## config.mk

```make
export PLATFORM = asap7
export DESIGN_NAME = seg7_display_arbiter
export DESIGN_NICKNAME = d
export VERILOG_FILES = /design/src/rtl/seg7_pkg.sv /design/src/rtl/seg7_display_arbiter_rr_pick.sv /design/src/rtl/seg7_display_arbiter.sv
export SDC_FILE = /design/constraint.sdc
export NUM_CORES = 1
export LEC_CHECK = 0
export ABC_AREA = 0
export BUFFER_PORTS_ARGS = -buffer_cell BUFx2_ASAP7_75t_R
export CAP_MARGIN = 25
export CORE_ASPECT_RATIO = 0.5
export CORE_UTILIZATION = 45
export CORNER = TC
export DETAILED_ROUTE_END_ITERATION = 8
export GPL_ROUTABILITY_DRIVEN = 0
export HOLD_SLACK_MARGIN = 2.0
export MAX_ROUTING_LAYER = M5
export PLACE_DENSITY = 0.7
export SYNTH_ARGS = -nofsm -noshare
export SYNTH_HDL_FRONTEND = slang
export SYNTH_SLANG_ARGS = --single-unit
```

## constraint.sdc

```tcl
# times in ps, capacitances in fF
create_clock -name CLK -period 559 [get_ports CLK]
set_clock_uncertainty 20 [all_clocks]
set_input_delay 27.95 -clock CLK [delete_from_list [all_inputs] [get_ports CLK]]
set_output_delay 27.95 -clock CLK [all_outputs]
set_load 0.5 [all_outputs]
```

## src/rtl/seg7_pkg.sv

```systemverilog
// Shared constants and types for the seven-segment display arbiter.
package seg7_pkg;

  localparam int DIGIT_W    = 4;
  localparam int VALUE_W    = 16;
  localparam int HOLD_500MS = 50000000;

  // Arbiter FSM states: waiting for a request, or dwelling on a grant.
  typedef enum logic [0:0] {
    IDLE = 1'b0,
    HOLD = 1'b1
  } state_t;

endpackage

```

## src/rtl/seg7_display_arbiter_rr_pick.sv

```systemverilog
// Combinational round-robin selector. The request vector is doubled and
// every bit below ptr is masked. The lowest remaining set bit is the first
// requester at or after ptr, wrapping modulo NUM_REQ.
module rr_pick #(
  parameter int NUM_REQ = 3
) (
  input  logic [NUM_REQ-1:0] req,
  input  logic [2:0]         ptr,
  output logic [2:0]         winner,
  output logic               valid
);

  logic [2*NUM_REQ-1:0] dbl_s;
  logic [2*NUM_REQ-1:0] mask_s;
  logic [2*NUM_REQ-1:0] masked_s;
  logic                 found_s;

  // Masked priority encode over the doubled request vector.
  always_comb begin
    dbl_s    = {req, req};
    mask_s   = '0;
    winner   = 3'd0;
    found_s  = 1'b0;
    for (int i = 0; i < 2*NUM_REQ; i++) begin
      mask_s[i] = (i >= int'(ptr));
    end
    masked_s = dbl_s & mask_s;
    for (int i = 0; i < 2*NUM_REQ; i++) begin
      if (masked_s[i] && !found_s) begin
        found_s = 1'b1;
        winner  = (i >= NUM_REQ) ? 3'(i - NUM_REQ) : 3'(i);
      end else begin
        found_s = found_s;
      end
    end
    valid = |req;
  end

endmodule

```

## src/rtl/seg7_display_arbiter.sv

```systemverilog
// Shares one 4-digit seven-segment display between NUM_REQ requesters.
// Grants are round-robin; each winner's value is snapshotted and held on
// the display for HOLD_CYCLES cycles before the next arbitration.
module seg7_display_arbiter
  import seg7_pkg::*;
#(
  parameter int NUM_REQ     = 3,
  parameter int HOLD_CYCLES = HOLD_500MS,
  parameter int HOLD_WIDTH  = 26
) (
  input  logic                       CLK,
  input  logic                       RESET,
  input  logic [NUM_REQ-1:0]         REQ,
  input  logic [VALUE_W*NUM_REQ-1:0] VALUE,
  output logic [NUM_REQ-1:0]         GRANT,
  output logic [2:0]                 OWNER,
  output logic                       BUSY,
  output logic [DIGIT_W-1:0]         NUM0,
  output logic [DIGIT_W-1:0]         NUM1,
  output logic [DIGIT_W-1:0]         NUM2,
  output logic [DIGIT_W-1:0]         NUM3
);

  state_t                state_r, state_n;
  logic [HOLD_WIDTH-1:0] cnt_r, cnt_n;
  logic [2:0]            ptr_r, ptr_n;
  logic [2:0]            owner_r, owner_n;
  logic [NUM_REQ-1:0]    grant_r, grant_n;
  logic                  busy_r, busy_n;
  logic [VALUE_W-1:0]    value_r, value_n;

  logic [2:0]            pick_winner_s;
  logic                  pick_valid_s;

  rr_pick #(
    .NUM_REQ (NUM_REQ)
  ) u_rr_pick (
    .req    (REQ),
    .ptr    (ptr_r),
    .winner (pick_winner_s),
    .valid  (pick_valid_s)
  );

  // Next-state and next-output logic for the IDLE/HOLD arbiter.
  always_comb begin
    state_n = state_r;
    cnt_n   = cnt_r;
    ptr_n   = ptr_r;
    owner_n = owner_r;
    grant_n = '0;
    busy_n  = busy_r;
    value_n = value_r;
    case (state_r)
      IDLE: begin
        if (pick_valid_s) begin
          for (int i = 0; i < NUM_REQ; i++) begin
            grant_n[i] = (pick_winner_s == 3'(i));
            value_n    = (pick_winner_s == 3'(i)) ? VALUE[i*VALUE_W +: VALUE_W] : value_n;
          end
          owner_n = pick_winner_s;
          busy_n  = 1'b1;
          cnt_n   = '0;
          state_n = HOLD;
        end else begin
          busy_n  = 1'b0;
          state_n = IDLE;
        end
      end
      HOLD: begin
        if (cnt_r == HOLD_WIDTH'(HOLD_CYCLES - 1)) begin
          state_n = IDLE;
          busy_n  = 1'b0;
          cnt_n   = '0;
          ptr_n   = (owner_r == 3'(NUM_REQ - 1)) ? 3'd0 : owner_r + 3'd1;
        end else begin
          cnt_n   = cnt_r + HOLD_WIDTH'(1);
        end
      end
      default: begin
        state_n = IDLE;
        busy_n  = 1'b0;
        cnt_n   = '0;
      end
    endcase
  end

  // State, dwell counter, pointer and output registers; reset clears the display.
  always_ff @(posedge CLK) begin
    if (RESET) begin
      state_r <= IDLE;
      cnt_r   <= '0;
      ptr_r   <= 3'd0;
      owner_r <= 3'd0;
      grant_r <= '0;
      busy_r  <= 1'b0;
      value_r <= '0;
    end else begin
      state_r <= state_n;
      cnt_r   <= cnt_n;
      ptr_r   <= ptr_n;
      owner_r <= owner_n;
      grant_r <= grant_n;
      busy_r  <= busy_n;
      value_r <= value_n;
    end
  end

  assign GRANT = grant_r;
  assign OWNER = owner_r;
  assign BUSY  = busy_r;
  assign NUM0  = value_r[3:0];
  assign NUM1  = value_r[7:4];
  assign NUM2  = value_r[11:8];
  assign NUM3  = value_r[15:12];

endmodule

```

Word level (Yosys, flattened, before mapping)
Index checks and enable logic that the tools add are counted.

storage, ports and cells
  input port bits = 53
  flip-flop bits (word level) = 53
  output and inout bits = 23

operators by class
  reduce and logical (&&, ||, !) cells = 17
  muxes and demuxes = 22
  eq/ne operators = 6
  add/sub/neg operators = 2
  order comparisons = 6
  bitwise operators = 3

operators with widths
  cell                                                                   number
  26-bit 2-to-1 mux                                                      2
  26-bit one-hot mux with 2 select lines                                 1
  16-bit 2-to-1 mux                                                      3
  26-bit by 1-bit adder with 26-bit output (second input constant)       1
  26-bit == test (second input constant)                                 1
  1-bit 2-to-1 mux                                                       9
  2-bit 2-to-1 mux                                                       4
  6-bit AND                                                              1
  3-bit by 2-bit == test with 1-bit output (second input constant)       2
  1-bit by 3-bit >= comparator with 1-bit output (first input constant)  2
  2-bit by 3-bit >= comparator with 1-bit output (first input constant)  2
  3-bit >= comparator (first input constant)                             2
  3-bit OR reduction                                                     2
  1-bit logical AND                                                      5
  1-bit zero test                                                        5
  1-bit one-hot mux with 2 select lines                                  2
  2-bit AND reduction                                                    2
  3-bit by 1-bit adder with 3-bit output (second input constant)         1
  3-bit by 1-bit == test with 1-bit output (second input constant)       1
  3-bit zero test                                                        1
  3-bit 2-to-1 mux                                                       1
  3-bit AND reduction                                                    1
  3-bit nonzero test                                                     1
  2-bit by 1-bit != test with 1-bit output (second input constant)       1
  other kinds (2)                                                        3

Depth between registers and ports, before layout
Gate-level depths: netlist of the first run.

  depth after elaboration = 22
  mapped depth = 8
  depth with buffers taken out = 6

Modules after synthesis
Synthesis of the first run repeated with hierarchy kept, for this count alone.

second synthesis, totals
  cells, all modules = 377
  area, all modules = 47.312 um^2

by module, submodules not included
  module                times used  area an instance (um^2)  sequential area each (um^2)  cells each
  seg7_display_arbiter  1           45.635                   15.455                       361
  rr_pick               1           1.677                    0.000                        16

Worst setup path after synthesis of the first run
No wires, ideal clock.

  path kind = flip-flop to flip-flop
  from = register cnt_r[4]
  to = register cnt_r[20]
  buffers on the path = 1
  stages on the path, launching flop included = 8
  arrival time = 326.1 ps
  required time = 518.2 ps
  setup slack = 192.1 ps
  cell sequence = DFFHQNx1 -> OR4x1 -> OR4x2 -> OR4x1 -> BUFx6f -> OR4x1 -> OR3x1 -> AOI21x1

on the way
  word-level cells in the longest chain between the ends = 3
  elaborated cells on any way between the ends = 4
  classes of those cells = add/sub (1); eq/ne (1); mux (2)

RTL lines
  element                                                                     line                                                    source
  start, declared                                                             seg7_display_arbiter.sv:25                              logic [HOLD_WIDTH-1:0] cnt_r, cnt_n;
  start signal, assigned                                                      seg7_display_arbiter.sv:99                              cnt_r <= cnt_n;
  26-bit by 1-bit adder with 26-bit output or 26-bit == test (tied branches)  seg7_display_arbiter.sv:76, seg7_display_arbiter.sv:70
  26-bit 2-to-1 mux (*)                                                       seg7_display_arbiter.sv:70                              if (cnt_r == HOLD_WIDTH'(HOLD_CYCLES - 1)) begin
  26-bit one-hot mux with 2 select lines (*)                                  seg7_display_arbiter.sv:53                              case (state_r)

Mark *: on every way between the ends. The rest lies on a longest branch, timed or not.
A chain may end at the register's enable or synchronous reset.

Worst setup path in the final report of the first run
  from = register state_r
  to = register value_r[12]

on the way
  word-level cells in the longest chain between the ends = 2

RTL lines
  element                        line                         source
  start, declared                seg7_display_arbiter.sv:24   state_t state_r, state_n;
  start signal, assigned         seg7_display_arbiter.sv:98   state_r <= state_n;
  1-bit NOT (no line)            --
  3-bit AND reduction (no line)  --
  end signal, assigned           seg7_display_arbiter.sv:104  value_r <= value_n;
  end, declared                  seg7_display_arbiter.sv:30   logic [VALUE_W-1:0] value_r, value_n;

No other way between the ends.

==> impl_metrics.csv, run 1 <==
group,metric,value,unit
min_path,hold_path.class,"input pin to register",
pwr,ir_drop,1.68,mV
layout,syn_to_final_growth,26.1,%
timing,finalCritPeriodShare,78.5,%
job,timing.max_cap.violations,0,
die,initial_core_util,46.1,%
logic_synthesis,yosys_warnings,1,
grt,grt_pass1_vias,3199,
routing,drtAntennaViolNets,0,
setup_path,cp-start-kind,"register",
setup_path,path_max_fanout,18,
clock_network,cts_tree,"built",
die,coreArea,85.7,µm²
logic_synthesis,synth.top_cell.area_share,38.3,%
die,die-area,132,µm²
timing,final-setup-viol-count,0,
status,status,"completed",
clock_network,clock-sinks,52,
logic_synthesis,synth_most_common_cell,"DFFHQNx1",
pwr,power_per_cell_area,4630,nW/µm²
setup_path,cpPeakStageDelay,113,ps
timing,drv_slew,0,
pwr,power.leakage,44.5,nW
grt,grt_max_degree,25,
routing,wl_m2,347,µm
grt,gr-total-overflow,0,
logic_synthesis,netlist_area,39.6,µm²
layout,nNetsFinal,481,
setup_path,crit_required,598,ps
layout,num-fill-cells,465,
timing,finalHoldViolCount,0,
routing,drt_iter0_drc,75,
timing,period_minus_slack,439,ps
die,chipWidth,15.3,µm
setup_path,worstReg2RegStart,"state_r",
setup_path,rr_endpoint,"value_r[12]",
routing,drt_first_pass_iters,4,
logic_synthesis,synth_cell_types,34,
logic_synthesis,syn_inst,313,
setup_path,ff2ff_setup_slack,120,ps
die,dieHeight,8.63,µm
routing,via_per_inst,7.14,
setup_path,path_cells,"INVx1, OR4x1, AND3x1, AND3x1, AO222x2, BUFx2",
clock_network,path_clk_slew,33,ps
grt,track_usage,10.9,%
logic_synthesis,synth_seq_area_share,38.3,%
routing,avgRoutedWirePerCell,1.92,µm
logic_synthesis,syn_nets,366,
logic_synthesis,synth_top_cells_by_count,"DFFHQNx1, INVx1, AO21x1",
routing,via_count,3405,
setup_path,arrival,478,ps
timing,clock.fmax,2280,MHz
layout,diodes,0,
die,num_rows,24,
setup_path,crit_type,"register to register",
routing,drc_errors,0,
logic_synthesis,syn_area_per_cell,0.126,µm²
routing,highest_layer,"M5",
setup_path,endpoint_kind,"register",
clock_network,cts_setup_buffers,0,
timing,rsz0062_at_grt,"false",
routing,routed_wirelength,915,µm
layout,final_cell_area,49.9,µm²
layout,drive_gt1_share,46.4,%
logic_synthesis,ys_async_sr_fraction,0,%
clock_network,htreeDepth,2,
logic_synthesis,ys.flop_type,"DFFHQNx1",
routing,wl_m3,436,µm
clock_network,cts_buffers,5,
placed_design,dp_hpwl,632,µm
setup_path,crit_top_cell,"AND3x1",
clock_network,root_buffer,"BUFx4",
die,pin_count,76,
placed_design,place_ws,150,ps
clock_network,clock_latency,61,ps
logic_synthesis,synthTopCellsByArea,"DFFHQNx1, AO222x2, AO21x1, OR3x1, AND2x2",
placed_design,portBuffers,74,
logic_synthesis,synth_seq_cells,52,
timing,max_slew_margin,45.5,%
placed_design,postPlaceCellArea,45.0,µm²
setup_path,crit_path_end,"value_r[12]",
setup_path,ff2ff_path_depth,6,
timing,setup_slack,120,ps
timing,setup_tns,0,ps
setup_path,cpMaxStageDelayCell,"DFFHQNx1",
grt,grt_pass1_wl,1460,µm
routing,m4_length,93,µm
clock_network,cts_buffer_depth,2,
timing,tightest_slew,174,ps
logic_synthesis,synth_area_leader_cell,"DFFHQNx1",
setup_path,worstSetupStartpoint,"state_r",
==> layout make-up <==
type	count	area (µm²)	share of cell area [%]
clock buffers	6	0.948	1.90
clock inverters	2	0.190	0.380
inverters	42	1.84	3.68
multi-input cells	200	21.1	42.3
flip-flops and latches	52	15.2	30.4
well taps	48	1.40	2.81
tie cells	1	0.0437	0.0877
repair buffers	126	9.19	18.4
==> power by group <==
part / leakage [nW] / internal, mW / total, mW / switching (mW)
registers: 11.5 / 0.114 / 0.116 / 0.00203
clock network: 1.54 / 0.0362 / 0.0761 / 0.0399
logic: 31.5 / 0.0226 / 0.0385 / 0.0159
total: 44.5 / 0.173 / 0.231 / 0.0578
==> routing by layer <==
metal  vias up  GRT usage [%]
M2        1801           18.5
M3         212           16.9
M5           0           2.73
M7           -              -
M4          49           2.70
M6           0              -
M1        1343              -
==> state kept, by name, summed over array words and instances (netlist names) <==
signal / count
state_r: 1
value_r: 16
cnt_r: 26
OWNER: 2
ptr_r: 3
BUSY: 1
GRANT: 3
==> through the flow <==
stage	std cells	power [mW]	hold WS (ps)	utilization [%]
finish	477	0.231	3.95	58.2
global route	477	0.236	3.22	58.2
CTS	477	0.231	4.08	58.2
detailed placement	417	0.152	37.9	52.4
global placement	417	0.152	36.9	52.4
floorplan	313	0.141	21.8	-
==> repair_timing <==
action | in CTS | in global routing
setup endpoints to repair | 0 | 0
hold buffers | 52 | 0
resized for setup | 0 | 0
hold endpoints to repair | 27 | 0
==> cell families (layout without fill, tap and decap cells) <==
group / count (synthesis) / in the layout / synth area share (%)
AND/OR/NAND/NOR: 113 / 113 / 26.4
AO/OA/AOI/OAI: 84 / 84 / 25.8
buffers and inverters: 60 / 176 / 8.15
flip-flops: 52 / 52 / 38.3
XOR/XNOR: 3 / 3 / 1.22
other: 1 / 1 / 0.111
==> critical path, delay by kind of cell, from the launching register on <==
kind            cells  cell delay (ps)
compound gates      1               63
buf+inv             2               64
flops               1              113
simple gates        3              170
==> worst min-delay path by stage <==
| stage | cells after the start | slack [ps] | start | to |
|---|---|---|---|---|
| floorplan | 1 | 22 | VALUE[32] | value_r[0] |
| global placement | 1 | 37 | cnt_r[20] | cnt_r[20] |
| detailed placement | 1 | 38 | cnt_r[20] | cnt_r[20] |
| CTS | 5 | 4 | REQ[2] | GRANT[0] |
| global route | 5 | 3 | REQ[2] | GRANT[0] |
| finish | 5 | 4 | REQ[2] | GRANT[0] |
==> layout by cell type, fill, tap and decap left out, drive strengths merged, types with 2 or more instances in the layout <==
cell type  synthesis  final
OR5                3      3
OA211              4      4
XOR2               3      3
AND3              16     16
OAI21              7      7
OR4               12     12
NOR2              11     11
OR3               24     24
INV               42     44
AND2              22     22
DFFHQN            52     52
AO21              30     30
AOI21             10     10
OR2                7      7
BUF               18    132
AND4               5      5
OA21               9      9
AO222             16     16
NAND2              9      9
AND5               2      2
Power figures use the tool's default switching activity.
==> run 2: changes to the inputs <==
==> constraint.sdc (replaced) <==
# times in ps, capacitances in fF
create_clock -name CLK -period 410 [get_ports CLK]
set_clock_uncertainty 20 [all_clocks]
set_input_delay 20.5 -clock CLK [delete_from_list [all_inputs] [get_ports CLK]]
set_output_delay 20.5 -clock CLK [all_outputs]
set_load 0.5 [all_outputs]
==> impl_metrics.csv, run 2 (same netlist as run 1, synthesis figures left out) <==
group,metric,value,unit
layout,ff_latch_area,15.2,µm²
timing,tightest_slew,133,ps
timing,setup_tns,0,ps
setup_path,cp_num_buf_inv,0,
timing,finalCritPeriodShare,94.4,%
clock_network,cts_setup_buffers,0,
grt,grt_pass1_wl,1490,µm
timing,drv_slew,0,
placed_design,dp_hpwl,650,µm
layout,multi_input_area,21.1,µm²
setup_path,critPathTopFamily,"simple AND/OR/NAND/NOR gates",
die,chipWidth,15.3,µm
setup_path,crit_required,437,ps
routing,drt_iter0_drc,73,
die,die-area,132,µm²
pwr,power.leakage,46.3,nW
routing,drt_first_pass_iters,4,
clock_network,cts_buffers,5,
setup_path,path_cells,"OR4x1, OR4x2, OR4x1, OR3x1, OR4x1, AOI22x1",
clock_network,htreeDepth,2,
die,num_rows,24,
routing,avgRoutedWirePerCell,1.85,µm
routing,drtAntennaViolNets,0,
layout,final_cell_mix,"BUFx2, DFFHQNx1, INVx1",
setup_path,path_max_fanout,12,
grt,grt_max_degree,25,
routing,routed_wirelength,924,µm
setup_path,endpoint_kind,"register",
routing,via_per_inst,6.94,
timing,finalHoldViolCount,0,
die,coreArea,85.7,µm²
timing,max_slew_margin,58.5,%
timing,clock.fmax,2580,MHz
pwr,ir_drop,1.78,mV
setup_path,cpPeakStageDelay,76,ps
placed_design,place_ws,25.9,ps
pwr,power_per_cell_area,5580,nW/µm²
layout,syn_to_final_growth,29.7,%
setup_path,crit_type,"register to register",
clock_network,cts_tree,"built",
setup_path,crit_top_cell,"OR4x1",
clock_network,clock-sinks,52,
job,timing.max_cap.violations,0,
timing,final-setup-viol-count,0,
layout,final_common_cell,"BUFx2",
routing,via_count,3472,
die,pin_count,76,
setup_path,cp-start-kind,"register",
setup_path,arrival,413,ps
routing,drc_errors,0,
grt,gr-total-overflow,0,
grt,track_usage,11.1,%
clock_network,ctsHoldBuffers,57,
die,initial_core_util,46.1,%
clock_network,clock_latency,59,ps
die,dieHeight,8.63,µm
setup_path,cpMaxStageDelayCell,"OR4x1",
clock_network,cts_resized,0,
clock_network,cts_buffer_depth,2,
placed_design,portBuffers,74,
layout,largestRegisters,"cnt_r: 26 flops, value_r: 16 flops",
layout,largest_reg_flops,26,
timing,setup_slack,23.1,ps
layout,largest-register,"cnt_r",
layout,diodes,0,
grt,grt_pass1_vias,3404,
layout,num-fill-cells,424,
timing,period_minus_slack,387,ps
layout,drive_gt1_share,49.1,%
layout,final_util,59.8,%
timing,rsz0062_at_grt,"false",
layout,nNetsFinal,505,
clock_network,root_buffer,"BUFx4",
status,status,"completed",
min_path,hold_path.class,"input pin to register",
clock_network,path_clk_slew,29,ps
[run 2: changes by cell type in the layout (fill, tap and decap cells not counted)]
| cell | delta |
|---|---|
| INVx3 | +1 |
| BUFx2 | +14 |
| BUFx3 | +10 |
| INVx6 | -1 |
| BUFx24 | -1 |
[run 2: layout make-up]
cell class	count	share of cell area, %
repair buffers	150	21.6
flip-flops and latches	52	29.6
inverters	42	3.58
clock inverters	2	0.284
multi-input cells	200	41.2
tie cells	1	0.0853
clock buffers	5	0.995
well taps	48	2.73
[run 2: through the flow]
step | cells | total power [mW] | hold WS [ps] | cell area (µm²)
floorplan | 313 | 0.192 | 14.4 | 39.6
global placement | 427 | 0.208 | 31.1 | 45.8
detailed placement | 427 | 0.209 | 31.4 | 45.8
CTS | 491 | 0.286 | 2.12 | 50.7
global route | 500 | 0.295 | 2.07 | 51.3
finish | 500 | 0.286 | 3.67 | 51.3
[run 2: final timing paths]
path / start / cells after the start / end / slack (ps)
hold reg to reg: cnt_r[20] / 1 / cnt_r[20] / 36
hold / removal: VALUE[3] / 4 / value_r[3] / 4
setup reg to reg: cnt_r[3] / 6 / cnt_r[23] / 23
setup / recovery: cnt_r[3] / 6 / cnt_r[23] / 23
[run 2: power by group]
group          internal [mW]  leakage [nW]  total (mW)  switching [mW]
registers              0.156          11.5       0.158         0.00174
logic                 0.0335          34.0      0.0571          0.0236
clock network         0.0244         0.750      0.0715          0.0472
[run 2: routing by layer]
metal	routed length [µm]	vias to the layer above	global-route usage, %
M5	45	0	3.24
M2	341	1801	18.5
M1	-	1390	-
M7	0	-	-
M4	95	53	2.61
M3	441	228	17.1
M6	0	0	-
[run 2: tightest hold or removal path, cell delays in order]
cell,delay [ps]
BUFx2,15
AO21x1,20
AO222x2,27
BUFx2,18
==> run 3: changes to the inputs <==
--- a/config.mk
+++ b/config.mk
@@ -9,13 +9,13 @@
 export BUFFER_PORTS_ARGS = -buffer_cell BUFx2_ASAP7_75t_R
 export CAP_MARGIN = 25
 export CORE_ASPECT_RATIO = 0.5
-export CORE_UTILIZATION = 45
+export CORE_UTILIZATION = 54
 export CORNER = TC
 export DETAILED_ROUTE_END_ITERATION = 8
 export GPL_ROUTABILITY_DRIVEN = 0
 export HOLD_SLACK_MARGIN = 2.0
 export MAX_ROUTING_LAYER = M5
-export PLACE_DENSITY = 0.7
+export PLACE_DENSITY = 0.81
 export SYNTH_ARGS = -nofsm -noshare
 export SYNTH_HDL_FRONTEND = slang
 export SYNTH_SLANG_ARGS = --single-unit
==> impl_metrics.csv, run 3 (same netlist as run 1, synthesis figures left out) <==
group,metric,value,unit
status,status,"completed",
timing,setup_tns,0,ps
die,initial_core_util,55.3,%
setup_path,crit_type,"register to register",
routing,drt_iter0_drc,132,
routing,wl_m2,348,µm
die,die-area,114,µm²
min_path,hold_path.startpoint,"VALUE[8]",
pwr,seqPwrFrac,49.8,%
timing,max_slew_margin,54.5,%
layout,final_cell_mix,"BUFx2, DFFHQNx1, INVx1",
routing,drtAntennaViolNets,0,
routing,drt_first_pass_iters,3,
pwr,power_per_cell_area,6180,nW/µm²
setup_path,crit_required,437,ps
die,dieHeight,8.05,µm
clock_network,cts_setup_buffers,0,
clock_network,root_buffer,"BUFx4",
routing,m4_length,113,µm
placed_design,place_ws,35.4,ps
timing,clock.fmax,2650,MHz
pwr,pwr-share-clk,32.1,%
die,num_rows,22,
routing,wl_m3,447,µm
layout,final_common_cell,"BUFx2",
clock_network,clock-sinks,52,
pwr,combinationalPowerShare,18.1,%
clock_network,cts_buffer_depth,2,
placed_design,portBuffers,74,
clock_network,cts_tree,"built",
job,timing.max_cap.violations,0,
routing,via_count,3563,
die,pin_count,76,
grt,track_usage,13.1,%
routing,avgRoutedWirePerCell,1.96,µm
timing,period_minus_slack,377,ps
grt,gr-total-overflow,0,
timing,final-setup-viol-count,0,
pwr,ir_drop,2.94,mV
layout,final_cell_area,51.2,µm²
grt,grt_pass1_vias,3334,
layout,largestRegisters,"cnt_r: 26 flops, value_r: 16 flops",
die,chipWidth,14.1,µm
timing,tightest_slew,146,ps
setup_path,worstSetupStartpoint,"cnt_r[4]",
setup_path,cpMaxStageDelayCell,"DFFHQNx1",
placed_design,dp.cells,419,
layout,syn_to_final_growth,29.6,%
layout,num-fill-cells,304,
layout,nNetsFinal,500,
setup_path,ff2ff_setup_slack,33,ps
grt,grt_max_degree,25,
routing,via_per_inst,7.24,
layout,largest_reg_flops,26,
pwr,intPower,0.238,mW
setup_path,rr_endpoint,"cnt_r[19]",
pwr,sw_frac_of_total,24.8,%
layout,diodes,0,
setup_path,path_max_fanout,9,
setup_path,endpoint_kind,"register",
placed_design,dp_hpwl,636,µm
setup_path,cpPeakStageDelay,72,ps
setup_path,crit_top_cell,"OR4x1",
timing,setup_slack,33.2,ps
placed_design,postPlaceCellArea,45.4,µm²
clock_network,clock_latency,61,ps
setup_path,arrival,404,ps
grt,grt_pass1_wl,1510,µm
timing,rsz0062_at_grt,"false",
setup_path,worstReg2RegStart,"cnt_r[4]",
routing,routed_wirelength,963,µm
layout,largest-register,"cnt_r",
timing,finalHoldViolCount,0,
layout,finalNonFillerCells,492,
layout,final_util,71.6,%
min_path,hold_path.class,"input pin to register",
pwr,total_switching_power,0.0784,mW
setup_path,path_cells,"OR4x1, OR4x2, OR4x1, BUFx3, OR3x1, AO21x1, AOI21x1",
setup_path,crit_path_end,"cnt_r[19]",
pwr,power.leakage,46.2,nW
clock_network,cts_buffers,5,
die,coreArea,71.5,µm²
timing,finalCritPeriodShare,91.9,%
setup_path,cp-start-kind,"register",
setup_path,ff2ff_path_depth,7,
layout,drive_gt1_share,48.7,%
routing,drc_errors,0,
clock_network,path_clk_slew,31,ps
clock_network,htreeDepth,2,
timing,drv_slew,0,
-- run 3: cell count changes in the layout (fill, tap and decap cells not counted) --
cell / previous run / this run
BUFx2: 140 / 139
BUFx24: 0 / 1
BUFx3: 10 / 6
INVx3: 2 / 1
INVx6: 0 / 1
-- run 3: per-stage QoR --
stage	hold WS [ps]	power, mW
after detailed placement	31.4	0.208
after floorplan	14.4	0.192
after CTS	2.07	0.315
final	3.39	0.317
after global routing	0.687	0.323
after global placement	31.1	0.208
-- run 3: power by group through the flow --
stage          clock (mW)  sequential [mW]  combinational, mW
4_1_cts             0.102            0.158             0.0557
5_1_grt             0.106            0.158             0.0594
2_1_floorplan           0            0.164             0.0276
3_5_place_dp            0            0.164             0.0442
6_report            0.102            0.158             0.0572
3_3_place_gp            0            0.164             0.0435
-- run 3: worst min path at each step --
stage / cells past startpoint / endpoint / slack, ps
6_report: 4 / value_r[8] / 3
2_1_floorplan: 1 / value_r[0] / 14
3_3_place_gp: 2 / value_r[5] / 31
3_5_place_dp: 2 / value_r[0] / 31
4_1_cts: 4 / value_r[9] / 2
5_1_grt: 4 / value_r[8] / 0.7
-- run 3: cell type report --
class	instances	area (µm²)	share of cell area (%)
clock buffers	6	0.948	1.85
clock inverters	2	0.190	0.370
inverters	42	1.84	3.58
multi-input cells	200	21.1	41.2
flip-flops and latches	52	15.2	29.6
well taps	44	1.28	2.50
tie cells	1	0.0437	0.0853
repair buffers	145	10.7	20.8
-- run 3: worst max-delay path, delay by kind of cell, from the launching register on --
family,cells,cell delay (ps)
and+or+nand+nor,4,201
buffers and inverters,1,34
DFF,1,72
AOI/OAI and AO/OA,2,34
-- run 3: routing by layer --
metal	track usage, %	share of wire, %
M2	22.1	36
M4	2.97	12
M7	-	0
M6	-	0
M3	20.2	46
M5	3.86	5.5
-- run 3: what timing repair did --
action,4_1_cts,5_1_grt
gates resized for setup,0,0
hold endpoints to repair,35,2
hold buffers,63,2
